[src/rtl/bcd_serial_adder.sv]
// bcd_serial_adder: digit-serial multi-digit BCD adder, one decimal digit per clock, LSD first.
// Latency: DIGITS+1 edges from the start sample to the done pulse; one addition per DIGITS+1 cycles.
// Backpressure: none; start is only sampled in IDLE, so a start during an addition is ignored.
//
// Ports:
//   clk, rst        single clock, synchronous active-high reset
//   start           begin an addition (sampled in IDLE only)
//   a, b            packed BCD operands, digit i at [4i+3:4i]
//   cin             decimal carry into digit 0
//   busy            high while digits are being processed
//   done            one-cycle pulse when sum/cout/err update
//   sum, cout, err  registered result, held until the next completion
//
// Optional feature: define BCD_INVALID_CHECK_EN to flag operand digits > 9 on err.
// Without it err is tied low and the port list is unchanged.
module bcd_serial_adder #(
  parameter int DIGITS = 4
) (
  input  logic                  clk,
  input  logic                  rst,
  input  logic                  start,
  input  logic [4*DIGITS-1:0]   a,
  input  logic [4*DIGITS-1:0]   b,
  input  logic                  cin,
  output logic                  busy,
  output logic                  done,
  output logic [4*DIGITS-1:0]   sum,
  output logic                  cout,
  output logic                  err
);

  localparam int W  = 4 * DIGITS;
  localparam int CW = (DIGITS > 1) ? $clog2(DIGITS) : 1;
  localparam logic [CW-1:0] LAST = CW'(DIGITS - 1);

  typedef enum logic {IDLE, ADD} state_t;

  state_t        state;
  logic [CW-1:0] cnt;
  logic [W-1:0]  a_sh;
  logic [W-1:0]  b_sh;
  logic [W-1:0]  acc;
  logic          carry;

  // Single digit adder working on the low digit of the operand shift registers.
  logic [5:0]    t;
  logic [3:0]    dig;
  logic          dig_carry;
  logic [W-1:0]  acc_next;

  always_comb begin
    t = {2'b00, a_sh[3:0]} + {2'b00, b_sh[3:0]} + {5'b00000, carry};
    if (t > 6'd9) begin
      // (t + 6) mod 16; also covers non-BCD inputs deterministically.
      dig       = t[3:0] + 4'd6;
      dig_carry = 1'b1;
    end else begin
      dig       = t[3:0];
      dig_carry = 1'b0;
    end
  end

  // New digit enters at the top so that after DIGITS shifts digit 0 sits at the bottom.
  generate
    if (DIGITS == 1) begin : g_acc_one
      assign acc_next = dig;
    end else begin : g_acc_multi
      assign acc_next = {dig, acc[W-1:4]};
    end
  endgenerate

`ifdef BCD_INVALID_CHECK_EN
  logic inv_in;
  logic inv_q;

  always_comb begin
    inv_in = 1'b0;
    for (int i = 0; i < DIGITS; i++) begin
      if (a[4*i +: 4] > 4'd9 || b[4*i +: 4] > 4'd9) begin
        inv_in = 1'b1;
      end
    end
  end
`endif

  always_ff @(posedge clk) begin
    if (rst) begin
      state <= IDLE;
      cnt   <= '0;
      carry <= 1'b0;
      a_sh  <= '0;
      b_sh  <= '0;
      acc   <= '0;
      busy  <= 1'b0;
      done  <= 1'b0;
      sum   <= '0;
      cout  <= 1'b0;
`ifdef BCD_INVALID_CHECK_EN
      inv_q <= 1'b0;
      err   <= 1'b0;
`endif
    end else begin
      done <= 1'b0;
      case (state)
        IDLE: begin
          if (start) begin
            a_sh  <= a;
            b_sh  <= b;
            carry <= cin;
            cnt   <= '0;
            acc   <= '0;
            busy  <= 1'b1;
            state <= ADD;
`ifdef BCD_INVALID_CHECK_EN
            inv_q <= inv_in;
`endif
          end
        end
        ADD: begin
          a_sh  <= a_sh >> 4;
          b_sh  <= b_sh >> 4;
          acc   <= acc_next;
          carry <= dig_carry;
          cnt   <= cnt + 1'b1;
          if (cnt == LAST) begin
            sum   <= acc_next;
            cout  <= dig_carry;
            done  <= 1'b1;
            busy  <= 1'b0;
            cnt   <= '0;
            state <= IDLE;
`ifdef BCD_INVALID_CHECK_EN
            err   <= inv_q;
`endif
          end
        end
        default: state <= IDLE;
      endcase
    end
  end

`ifndef BCD_INVALID_CHECK_EN
  assign err = 1'b0;
`endif

endmodule

[config.mk]
export PLATFORM = ihp-sg13g2
export DESIGN_NAME = bcd_serial_adder
export DESIGN_NICKNAME = d
export VERILOG_FILES = /design/src/rtl/bcd_serial_adder.sv
export SDC_FILE = /design/constraint.sdc
export NUM_CORES = 1
export LEC_CHECK = 0
export BUFFER_PORTS_ARGS = -buffer_cell sg13g2_buf_2
export CAP_MARGIN = 20
export CELL_PAD_IN_SITES_DETAIL_PLACEMENT = 1
export CELL_PAD_IN_SITES_GLOBAL_PLACEMENT = 1
export CORE_ASPECT_RATIO = 1.1
export CORE_MARGIN = 20
export CORE_UTILIZATION = 35
export CTS_BUF_LIST = sg13g2_buf_8
export DETAILED_ROUTE_END_ITERATION = 16
export GPL_ROUTABILITY_DRIVEN = 0
export GPL_TIMING_DRIVEN = 0
export PLACE_DENSITY_LB_ADDON = 0.2
export SYNTH_ARGS = -nofsm -noshare
export SYNTH_HDL_FRONTEND = slang
export SYNTH_SLANG_ARGS = --single-unit
[constraint.sdc]
create_clock -name clk -period 1.2 [get_ports clk]
set_clock_uncertainty 0.1 [all_clocks]
set_input_delay 0.06 -clock clk [delete_from_list [all_inputs] [get_ports clk]]
set_output_delay 0.06 -clock clk [all_outputs]
set_load 0.1 [all_outputs]
==> results of run 1 <==
## routing by layer
metal | global-route usage, % | wire, µm
Metal3 | 10.5 | 6700
Metal2 | 20.1 | 9600
Metal5 | 0 | 10
Metal4 | 0.0716 | 367
## registers in the layout (all words and copies together), names as in the netlist
signal  count
a_sh       16
acc        12
b_sh       16
busy        1
carry       1
cnt         2
cout        1
done        1
state       1
sum        16
## power by group
group / total, W / switching (W) / internal [W]
logic: 0.000578 / 0.000325 / 0.000253
clock network: 0.00175 / 0.000684 / 0.00106
registers: 0.00317 / 0.0000408 / 0.00312
## final timing paths
| kind | endpoint | slack (ns) | cells past startpoint |
|---|---|---|---|
| setup / recovery | acc[14] | -0.17 | 8 |
| hold / removal | b_sh[6] | 0.03 | 4 |
| setup reg to reg | acc[14] | -0.17 | 8 |
| hold reg to reg | sum[13] | 0.19 | 2 |
## cell usage after synthesis
master,number
nand2_1,115
a21oi_1,71
dfrbpq_1,67
buf_1,30
mux2_1,22
o21ai_1,16
nand3_1,15
nor2_1,13
nor3_1,10
nor4_1,9
buf_2,5
inv_1,5
xnor2_1,5
a221oi_1,4
a22oi_1,4
and4_1,4
nand4_1,4
or2_1,3
a21oi_2,2
buf_16,2
nor2_2,2
nor2b_1,2
nor3_2,2
or3_1,2
or4_1,2
and2_1,1
and3_1,1
buf_4,1
inv_2,1
nand2b_1,1
nand3b_1,1
nor4_2,1
tiehi,1
tielo,1
xor2_1,1
## metrics by stage
step | std cells | setup slack, ns | setup TNS (ns) | area (µm²) | util [%]
finish | 633 | -0.172 | -1.12 | 8910 | 48.4
global route | 633 | -0.222 | -1.52 | 8910 | 48.4
detailed placement | 575 | -0.409 | -9.93 | 7870 | 42.8
floorplan | 492 | -0.0669 | -0.143 | 7170 | -
CTS | 630 | -0.155 | -2.36 | 8750 | 47.6
global placement | 545 | -0.275 | -2.06 | 7650 | 41.6
## kinds of logic after synthesis
logic type                synth area share [%]
DFF                                       49.1
other                                    0.217
buffers and inverters                     6.03
xor gates and xnor gates                  1.30
muxes                                     5.98
and+or+nand+nor                           23.6
AOI/OAI and AO/OA                         13.8
## worst max-delay path: stages (launching register included)
cell and delay [ns]:
dfrbpq_2 0.23, o21ai_1 0.13, buf_4 0.14, buf_1 0.08, and4_1 0.19, or4_1 0.11
a21oi_2 0.07, nor4_2 0.15, nor3_2 0.05
## final cells by class
cell class | count | area (µm²)
tie | 68 | 494
clock inverter | 13 | 70.8
multi-input combinational | 313 | 3100
buffer | 30 | 250
sequential | 67 | 3290
timing repair buffer | 119 | 1260
clock buffer | 17 | 401
inverter | 6 | 39.9
fill | 1321 | 9480
## what timing repair did
action | 4_1_cts | 5_1_grt
setup buffers | 21 | 4
resized for setup | 43 | 26
pin swaps | 26 | 12
hold endpoints to repair | 14 | 0
endpoints found under the setup margin | 45 | 55
hold buffers | 11 | 0
==> summary.md, run 1 <==
| Metric | Value |
|---|---|
| Outcome | complete, but fails checks |
| Failing checks | max-fanout violations, negative setup slack |
| Worst Hold Class | in2reg |
| Leak | 577 nW |
| Worst r2r src | carry |
| Vias | approximately 3500 |
| Maximum VDD drop | 7.33 mV |
| Syn Area/Cell | 15.7 µm² |
| Crit path from | carry |
| Core area | between 15000 and 20000 µm² |
| Detailed Route WL | approximately 17000 µm |
| HP Start | b[6] |
| Largest cells by area after synthesis | dfrbpq_1 (49%), nand2_1 (12%), a21oi_1 (9.6%) |
| CP startpoint kind | flop |
| Crit path required time | between 1 and 1.5 ns |
| Clk sink count | 67 |
| Crit path capture type | flop |
| Most frequent cells in the layout | nand2_1 (112), buf_2 (69), tiehi (67) |
| Share of layout cells above drive strength 1 | between 20 and 25% |
| WS Path Type | reg2reg |
| Worst skew pair latency | 0.23 ns |
| Antenna cells | 0 |
| Mapped Cells | 426 |
| Tap cells | 0 |
| Die Area | 31800 µm² |
| Final hold slack | roughly 0.027 ns |
| Number of global-route vias before repair | approximately 3700 |
| Final setup vio count | 8 |
| Detailed Route Iter0 Violations | about 260 |
| CTS tree | done |
| Post-route antenna net violation count | 0 |
| CTS HTree Levels | 4 |
| Fin crit share | 114% |
| Detail Placement HPWL | 12600 µm |
| GRT Overall Usage | under 10% |
| Slew Viols, Final | 0 |
| I/O Buffers | 53 |
| # nets final | about 660 |
| P per Cell Area | about 600 nW/µm² |
| DRC | 0 |
| Synth area leader | dfrbpq_1 |
| Layout area overhead | 33.4% |
| Sequential fraction of the synthesis area | between 40% and 50% |
| Total power | around 0.0055 W |
| Grt total ovfl | 0 |
| Syn. warnings | 1 |
| Total CTS buffers | 17 |
| CTS Buffer Depth | 2 |
| Tmin final | 1.37 ns |
| Synth top area share | 49.1% |
| Worst path arrival time | approximately 1.4 ns |
| First-pass GRT wire length | 25900 µm |
| Cell Area, Synth | between 6000 and 7000 µm² |
| Worst slew margin | between 80% and 90% |
| Max-cap violations | 0 |
| Yosys reg bits | 67 |
| Highest clock rate | around 730 MHz |
| CTS Root Cell | buf_8 |
| Max-fanout violation count | 1 |
| Top Ports | between 50 and 60 |
| Initial antenna violation count | 0 |
| Largest net degree at the start of global routing | 17 |
| Netlist cell types | 35 |
| Initial DRT Pass Iterations | 4 |
| Initial Util | between 30 and 40% |
| Die Ht | 185 µm |
| Hold Vio Cnt, Final | 0 |
| CP max FO | 7 |
| Die Width | ~170 µm |
| Setup WS post-layout | -0.172 ns |
| Post-DR wirelength/cell | roughly 26 µm |
| Worst Max-Slew Pin Slew | roughly 0.26 ns |
| Clock-pin slew on the worst setup and hold paths | around 0.030 ns |
| Vias per inst | around 5.5 |
| Row cnt | 37 |
| Most common cell after layout, fill and taps aside | nand2_1 |
| RSZ-0062 raised after global routing | true |
(Power assumes the default switching activity.)
==> run 2: changes to the inputs <==
--- a/config.mk
+++ b/config.mk
@@ -12,7 +12,6 @@
 export CORE_ASPECT_RATIO = 1.1
 export CORE_MARGIN = 20
 export CORE_UTILIZATION = 35
-export CTS_BUF_LIST = sg13g2_buf_8
 export DETAILED_ROUTE_END_ITERATION = 16
 export GPL_ROUTABILITY_DRIVEN = 0
 export GPL_TIMING_DRIVEN = 0
==> summary.md, run 2 (same netlist as run 1, synthesis figures left out) <==
| Metric | Value |
|---|---|
| Worst r2r src | carry (unchanged) |
| Leak | 548 nW (was 577 nW) |
| Most frequent cells in the layout | nand2_1 (111), buf_2 (71), tiehi (67) (was nand2_1 (112), buf_2 (69), tiehi (67)) |
| Crit path required time | 1.28 ns (was 1.21 ns) |
| DRC | 0 (unchanged) |
| Cell area after layout | 9620 µm² (was 8910 µm²) |
| RSZ-0062 raised after global routing | true (unchanged) |
| Tmin final | 1.35 ns (was 1.37 ns) |
| First-pass GRT wire length | 26500 µm (was 25900 µm) |
| Worst Max-Slew Pin Slew | 0.264 ns (was 0.256 ns) |
| Clock-pin slew on the worst setup and hold paths | 0.03 ns (about the same) |
| Outcome | complete, but fails checks (unchanged) |
| DP Area | 7870 µm² (unchanged) |
| Reg2reg end | acc[13] (was acc[14]) |
| Maximum VDD drop | 8.06 mV (was 7.33 mV) |
| Top Ports | 56 (unchanged) |
| Initial Util | 36.3% (unchanged) |
| Most common cell after layout, fill and taps aside | nand2_1 (unchanged) |
| Detailed Route Iter0 Violations | 213 (was 257) |
| CTS tree | done (unchanged) |
| Grt total ovfl | 0 (unchanged) |
| Initial DRT Pass Iterations | 4 (unchanged) |
| Detailed Route WL | 17500 µm (was 16700 µm) |
| Fin crit share | 113% (was 114%) |
| Clk sink count | 67 (unchanged) |
| P per Cell Area | 691 nW/µm² (was 616 nW/µm²) |
| Row cnt | 37 (unchanged) |
| Worst path arrival time | 1.43 ns (was 1.39 ns) |
| I/O Buffers | 53 (unchanged) |
| Reg2reg path depth | 8 (unchanged) |
| GRT Overall Usage | 7.61% (was 7.41%) |
| Comb power frac | 9.3% (was 10.5%) |
| Hold Vio Cnt, Final | 0 (unchanged) |
| Internal Power | 0.00544 W (was 0.00444 W) |
| Antenna cells | 0 (unchanged) |
| Worst skew pair latency | 0.30 ns (was 0.23 ns) |
| Part of the power in registers | 47.7% (was 57.7%) |
| Worst slew margin | 89.5% (was 89.8%) |
| Max-fanout violation count | 1 (unchanged) |
| Highest clock rate | 739 MHz (was 729 MHz) |
| WS Path Type | reg2reg (unchanged) |
| Largest net degree at the start of global routing | 17 (unchanged) |
| Die Area | 31800 µm² (unchanged) |
| Max-cap violations | 0 (unchanged) |
| Post-DR wirelength/cell | 26.4 µm (was 26.3 µm) |
| Crit-path leading delay family | compound AO/OA/AOI/OAI gates (was simple AND/OR/NAND/NOR gates) |
| Post-route antenna net violation count | 0 (unchanged) |
| CP startpoint kind | flop (unchanged) |
| Crit path capture type | flop (unchanged) |
| CTS Root Cell | buf_8 (unchanged) |
| Crit path from | carry (unchanged) |
| Metal2 Wirelength | 10100 µm (was 9600 µm) |
| CTS Buffer Depth | 2 (unchanged) |
| Layout area overhead | 43.9% (was 33.4%) |
| Length of routed Metal3 wiring | 6820 µm (was 6700 µm) |
| Core area | 18400 µm² (unchanged) |
| # nets final | 685 (was 658) |
| Die Ht | 185 µm (unchanged) |
| Failing checks | max-fanout violations, negative setup slack (unchanged) |
| Most frequent CP cell | buf_2 |
| Hold path depth | 4 (unchanged) |
| Final setup vio count | 8 (unchanged) |
| Worst path max stage delay | 0.22 ns (was 0.23 ns) |
| Vias | 3617 (was 3481) |
| Tap cells | 0 (unchanged) |
| Largest regs | a_sh: 16 flops, b_sh: 16 flops, sum: 16 flops (unchanged) |
| Number of global-route vias before repair | 3833 (was 3734) |
| Reg-to-reg slack, setup | -0.15 ns (was -0.17 ns) |
| Fill cells | 1276 (was 1321) |
| Share of layout cells above drive strength 1 | 20.6% (was 22.3%) |
| Post-Place Setup Slack | -0.409 ns (unchanged) |
| Vias per inst | 5.48 (was 5.50) |
| Clk pwr share | 43.1% (was 31.8%) |
| Crit path to | acc[13] (was acc[14]) |
| CP Depth | 8 (unchanged) |
| CP Cell Sequence | a21oi_2, buf_1, nor3_2, buf_2, buf_2, a221oi_1, nand4_1, o21ai_1 (was o21ai_1, buf_4, buf_1, and4_1, or4_1, a21oi_2, nor4_2, nor3_2) |
| Worst Hold Class | in2reg (unchanged) |
| Initial antenna violation count | 0 (unchanged) |
| Metal4 WL | 489 µm (was 367 µm) |
| Switch Pwr | 0.00121 W (was 0.00105 W) |
| CTS HTree Levels | 4 (unchanged) |
| Buf/Inv on CP | 3 (was 2) |
| Sw frac | 18.2% (was 19.1%) |
| Slowest CP cell | dfrbpq_2 (unchanged) |
| Setup WS post-layout | -0.153 ns (was -0.172 ns) |
| Slew Viols, Final | 0 (unchanged) |
| Setup TNS Final | -0.945 ns (was -1.12 ns) |
| Detail Placement HPWL | 12600 µm (unchanged) |
| Die Width | 172 µm (unchanged) |
| Total CTS buffers | 17 (unchanged) |
| CP max FO | 7 (unchanged) |
run 2: cell types whose count changed in the layout (fill, tap and decap cells not counted), moves of 2 or more:
cell,before,now
buf_1,51,55
buf_16,0,16
buf_2,69,71
buf_4,10,8
buf_8,25,7
dlygate4sd3_1,11,36
nor4_1,5,7
nor4_2,5,3
run 2: power by group through the flow:
stage / combinational, W / clock (W) / sequential [W]
3_3_place_gp: 0.000461 / 0 / 0.00318
3_5_place_dp: 0.000498 / 0 / 0.00318
2_1_floorplan: 0.000323 / 0 / 0.00318
4_1_cts: 0.000578 / 0.00291 / 0.00317
5_1_grt: 0.000677 / 0.00300 / 0.00317
6_report: 0.000616 / 0.00286 / 0.00317
run 2: worst min path at each step:
stage | start | to | slack [ns]
2_1_floorplan | rst | done | 0.02
3_3_place_gp | rst | done | 0.11
3_5_place_dp | rst | done | 0.11
4_1_cts | start | b_sh[4] | 0.008
5_1_grt | start | a_sh[2] | 0.03
6_report | start | b_sh[4] | 0.02
run 2: stage by stage:
stage	hold WS, ns	power (W)	std cells	util, %
after floorplan	0.0245	0.00350	492	-
after global placement	0.112	0.00364	545	41.6
after detailed placement	0.115	0.00368	575	42.8
after CTS	0.00847	0.00665	652	51.4
after global routing	0.0288	0.00685	660	52.3
final	0.0237	0.00664	660	52.3
run 2: tightest hold or removal path, delay by kind of cell:
family	cells	cell delay, ns
buf+inv	1	0.09
compound gates	1	0.05
mux	1	0.13
simple gates	1	0.04
run 2: per-layer routing:
| metal | track usage [%] | vias to the layer above | part of all wire [%] |
|---|---|---|---|
| Metal1 | - | 1922 | - |
| Metal2 | 21.1 | 1623 | 58 |
| Metal3 | 10.4 | 72 | 39 |
| Metal4 | 0.100 | 0 | 2.8 |
| Metal5 | 0 | - | 0 |
run 2: what timing repair did:
action                                  in CTS  in global routing
pin swaps                                   22                  9
endpoints found under the setup margin      46                 55
endpoints found under the hold margin       37                  0
setup buffers                               19                  8
hold buffers                                36                  0
gates resized for setup                     40                 22
run 2: cell type report:
type                    count  area, µm²  share of cell area, %
flip-flops and latches     67       3290                   34.2
inverters                   6       39.9                  0.415
multi-input cells         313       3080                   32.0
tie cells                  68        494                   5.13
clock buffers              17        749                   7.79
plain buffers              30        252                   2.62
clock inverters            13       70.8                  0.736
repair buffers            146       1640                   17.0
==> run 3: changes to the inputs <==
--- a/config.mk
+++ b/config.mk
@@ -11,7 +11,8 @@
 export CELL_PAD_IN_SITES_GLOBAL_PLACEMENT = 1
 export CORE_ASPECT_RATIO = 1.1
 export CORE_MARGIN = 20
-export CORE_UTILIZATION = 35
+export CORE_UTILIZATION = 46
+export CTS_BUF_LIST = sg13g2_buf_8 sg13g2_buf_16
 export DETAILED_ROUTE_END_ITERATION = 16
 export GPL_ROUTABILITY_DRIVEN = 0
 export GPL_TIMING_DRIVEN = 0
==> constraint.sdc (replaced) <==
create_clock -name clk -period 1.3 [get_ports clk]
set_clock_uncertainty 0.1 [all_clocks]
set_input_delay 0.065 -clock clk [delete_from_list [all_inputs] [get_ports clk]]
set_output_delay 0.065 -clock clk [all_outputs]
set_load 0.1 [all_outputs]
==> summary.md, run 3 (same netlist as run 1, synthesis figures left out) <==
| Metric | Value |
|---|---|
| Outcome | complete, but fails checks (unchanged) |
| Failing checks | max-fanout violations, negative setup slack (unchanged) |
| Worst path max stage delay | 0.23 ns (was 0.22 ns) |
| # nets final | 684 (was 685) |
| CTS tree | done (unchanged) |
| Worst Max-Slew Pin Slew | 0.277 ns (was 0.264 ns) |
| Crit-path leading delay family | simple AND/OR/NAND/NOR gates (was compound AO/OA/AOI/OAI gates) |
| Setup WS post-layout | -0.150 ns (was -0.153 ns) |
| I/O Buffers | 53 (unchanged) |
| Multi-input gate area | 3080 µm² (about the same) |
| Post-route antenna net violation count | 0 (unchanged) |
| Die Area | 25800 µm² (was 31800 µm²) |
| WS Path Type | reg2reg (unchanged) |
| Number of global-route vias before repair | 3950 (was 3833) |
| Largest net degree at the start of global routing | 17 (unchanged) |
| Most frequent CP cell | buf_2 (unchanged) |
| Post-Place Setup Slack | -0.330 ns (was -0.409 ns) |
| Die Ht | 166 µm (was 185 µm) |
| Tmin final | 1.45 ns (was 1.35 ns) |
| Clk sink count | 67 (unchanged) |
| CP startpoint kind | flop (unchanged) |
| Internal Power | 0.00501 W (was 0.00544 W) |
| Tap cells | 0 (unchanged) |
| Share of layout cells above drive strength 1 | 19.6% (was 20.6%) |
| FF/Latch Area | 3300 µm² (was 3290 µm²) |
| Initial DRT Pass Iterations | 4 (unchanged) |
| Slew Viols, Final | 0 (unchanged) |
| Slowest CP cell | dfrbpq_2 (unchanged) |
| Detailed Route WL | 20200 µm (was 17500 µm) |
| Switch Pwr | 0.00119 W (was 0.00121 W) |
| Comb power frac | 9.5% (was 9.3%) |
| Detailed Route Iter0 Violations | 315 (was 213) |
| Antenna cells | 0 (unchanged) |
| GRT Overall Usage | 9.64% (was 7.61%) |
| CP max FO | 8 (was 7) |
| Most common cell after layout, fill and taps aside | nand2_1 (unchanged) |
| Post-DR wirelength/cell | 30.6 µm (was 26.4 µm) |
| Crit path capture type | flop (unchanged) |
| Max-fanout violation count | 1 (unchanged) |
| CTS Root Cell | buf_8 (unchanged) |
| P per Cell Area | 649 nW/µm² (was 691 nW/µm²) |
| Vias | 4035 (was 3617) |
| Cell area after layout | 9550 µm² (was 9620 µm²) |
| Core area | 13900 µm² (was 18400 µm²) |
| Fill cells | 900 (was 1276) |
| Part of the power in registers | 47.3% (was 47.7%) |
| Leak | 263 nW (was 548 nW) |
| Fin crit share | 112% (was 113%) |
| Crit path required time | 1.35 ns (was 1.28 ns) |
| Worst skew pair latency | 0.30 ns (about the same) |
| RSZ-0062 raised after global routing | true (unchanged) |
| Clk pwr share | 43.3% (was 43.1%) |
| DP Area | 7860 µm² (was 7870 µm²) |
| Clock-pin slew on the worst setup and hold paths | 0.03 ns (about the same) |
| Post-placement cell count | 575 (unchanged) |
| Die Width | 155 µm (was 172 µm) |
| Worst path arrival time | 1.50 ns (was 1.43 ns) |
| CTS HTree Levels | 4 (unchanged) |
| Final hold slack | 0.0357 ns (was 0.0237 ns) |
| Most frequent cells in the layout | nand2_1 (111), buf_2 (68), tiehi (67) (was nand2_1 (111), buf_2 (71), tiehi (67)) |
| Vias per inst | 6.12 (was 5.48) |
| Max-cap violations | 0 (unchanged) |
| Maximum VDD drop | 45.3 mV (was 8.06 mV) |
| Worst slew margin | 88.9% (was 89.5%) |
| Grt total ovfl | 0 (unchanged) |
| Total CTS buffers | 17 (unchanged) |
| DRC | 0 (unchanged) |
| Initial Util | 48.1% (was 36.3%) |
| Final cell count without fillers | 659 (was 660) |
| Layout area overhead | 42.9% (was 43.9%) |
| Highest clock rate | 690 MHz (was 739 MHz) |
| CTS Buffer Depth | 2 (unchanged) |
| Initial antenna violation count | 0 (unchanged) |
| Final setup vio count | 9 (was 8) |
| First-pass GRT wire length | 27800 µm (was 26500 µm) |
| Sw frac | 19.2% (was 18.2%) |
| Top Ports | 56 (unchanged) |
| Total power | 0.00620 W (was 0.00664 W) |
| Hold Vio Cnt, Final | 0 (unchanged) |
| Row cnt | 32 (was 37) |
| CP Cell Sequence | buf_2, buf_2, nand3_1, a22oi_1, nor4_1, nor3_2, a21oi_2, nor2_1 (was a21oi_2, buf_1, nor3_2, buf_2, buf_2, a221oi_1, nand4_1, o21ai_1) |
| Buf/Inv on CP | 2 (was 3) |
| Largest regs | a_sh: 16 flops, b_sh: 16 flops, sum: 16 flops (unchanged) |
| Worst Hold Class | in2reg (unchanged) |
| Detail Placement HPWL | 12000 µm (was 12600 µm) |
[run 3: final cells by class]
type | count | share of cell area [%]
buffer | 31 | 2.53
clock buffer | 17 | 7.85
clock inverter | 13 | 0.741
inverter | 6 | 0.380
multi-input combinational | 313 | 32.3
sequential | 67 | 34.5
tie | 68 | 5.17
timing repair buffer | 144 | 16.5
[run 3: final timing paths]
kind | startpoint | to | slack [ns] | cells past startpoint
min | start | b_sh[0] | 0.04 | 4
max reg2reg | b_sh[2] | carry | -0.15 | 8
min reg2reg | sum[9] | sum[9] | 0.19 | 2
max | b_sh[2] | carry | -0.15 | 8
[run 3: per-stage QoR]
| stage | util [%] | TNS (ns) |
|---|---|---|
| floorplan | - | 0 |
| global placement | 55.1 | -0.739 |
| finish | 68.8 | -0.999 |
| CTS | 67.7 | -0.222 |
| detailed placement | 56.6 | -4.11 |
| global route | 68.8 | -2.02 |
[run 3: worst reg2reg max path: stages (launching register included)]
cell and delay (ns):
dfrbpq_2 0.23, buf_2 0.13, buf_2 0.14, nand3_1 0.13
a22oi_1 0.11, nor4_1 0.08, nor3_2 0.20, a21oi_2 0.10
nor2_1 0.10
[run 3: power by group through the flow]
stage | logic [W] | clock network, W | registers (W)
after detailed placement | 0.000451 | 0 | 0.00293
after global routing | 0.000631 | 0.00279 | 0.00293
after global placement | 0.000416 | 0 | 0.00293
after floorplan | 0.000297 | 0 | 0.00293
after CTS | 0.000524 | 0.00268 | 0.00292
final | 0.000586 | 0.00268 | 0.00293
[run 3: repair_timing]
action,4_1_cts,5_1_grt
setup endpoints to repair,43,37
hold buffers,34,0
resized for setup,33,21
hold endpoints to repair,37,0
setup buffers,20,7
pin swaps,18,13
[run 3: layer usage]
layer	up-vias	wire length, µm	GRT usage [%]
Metal5	-	8	0
Metal4	2	1140	0.140
Metal3	190	7640	13.1
Metal2	1936	11400	27.0
Metal1	1907	-	-
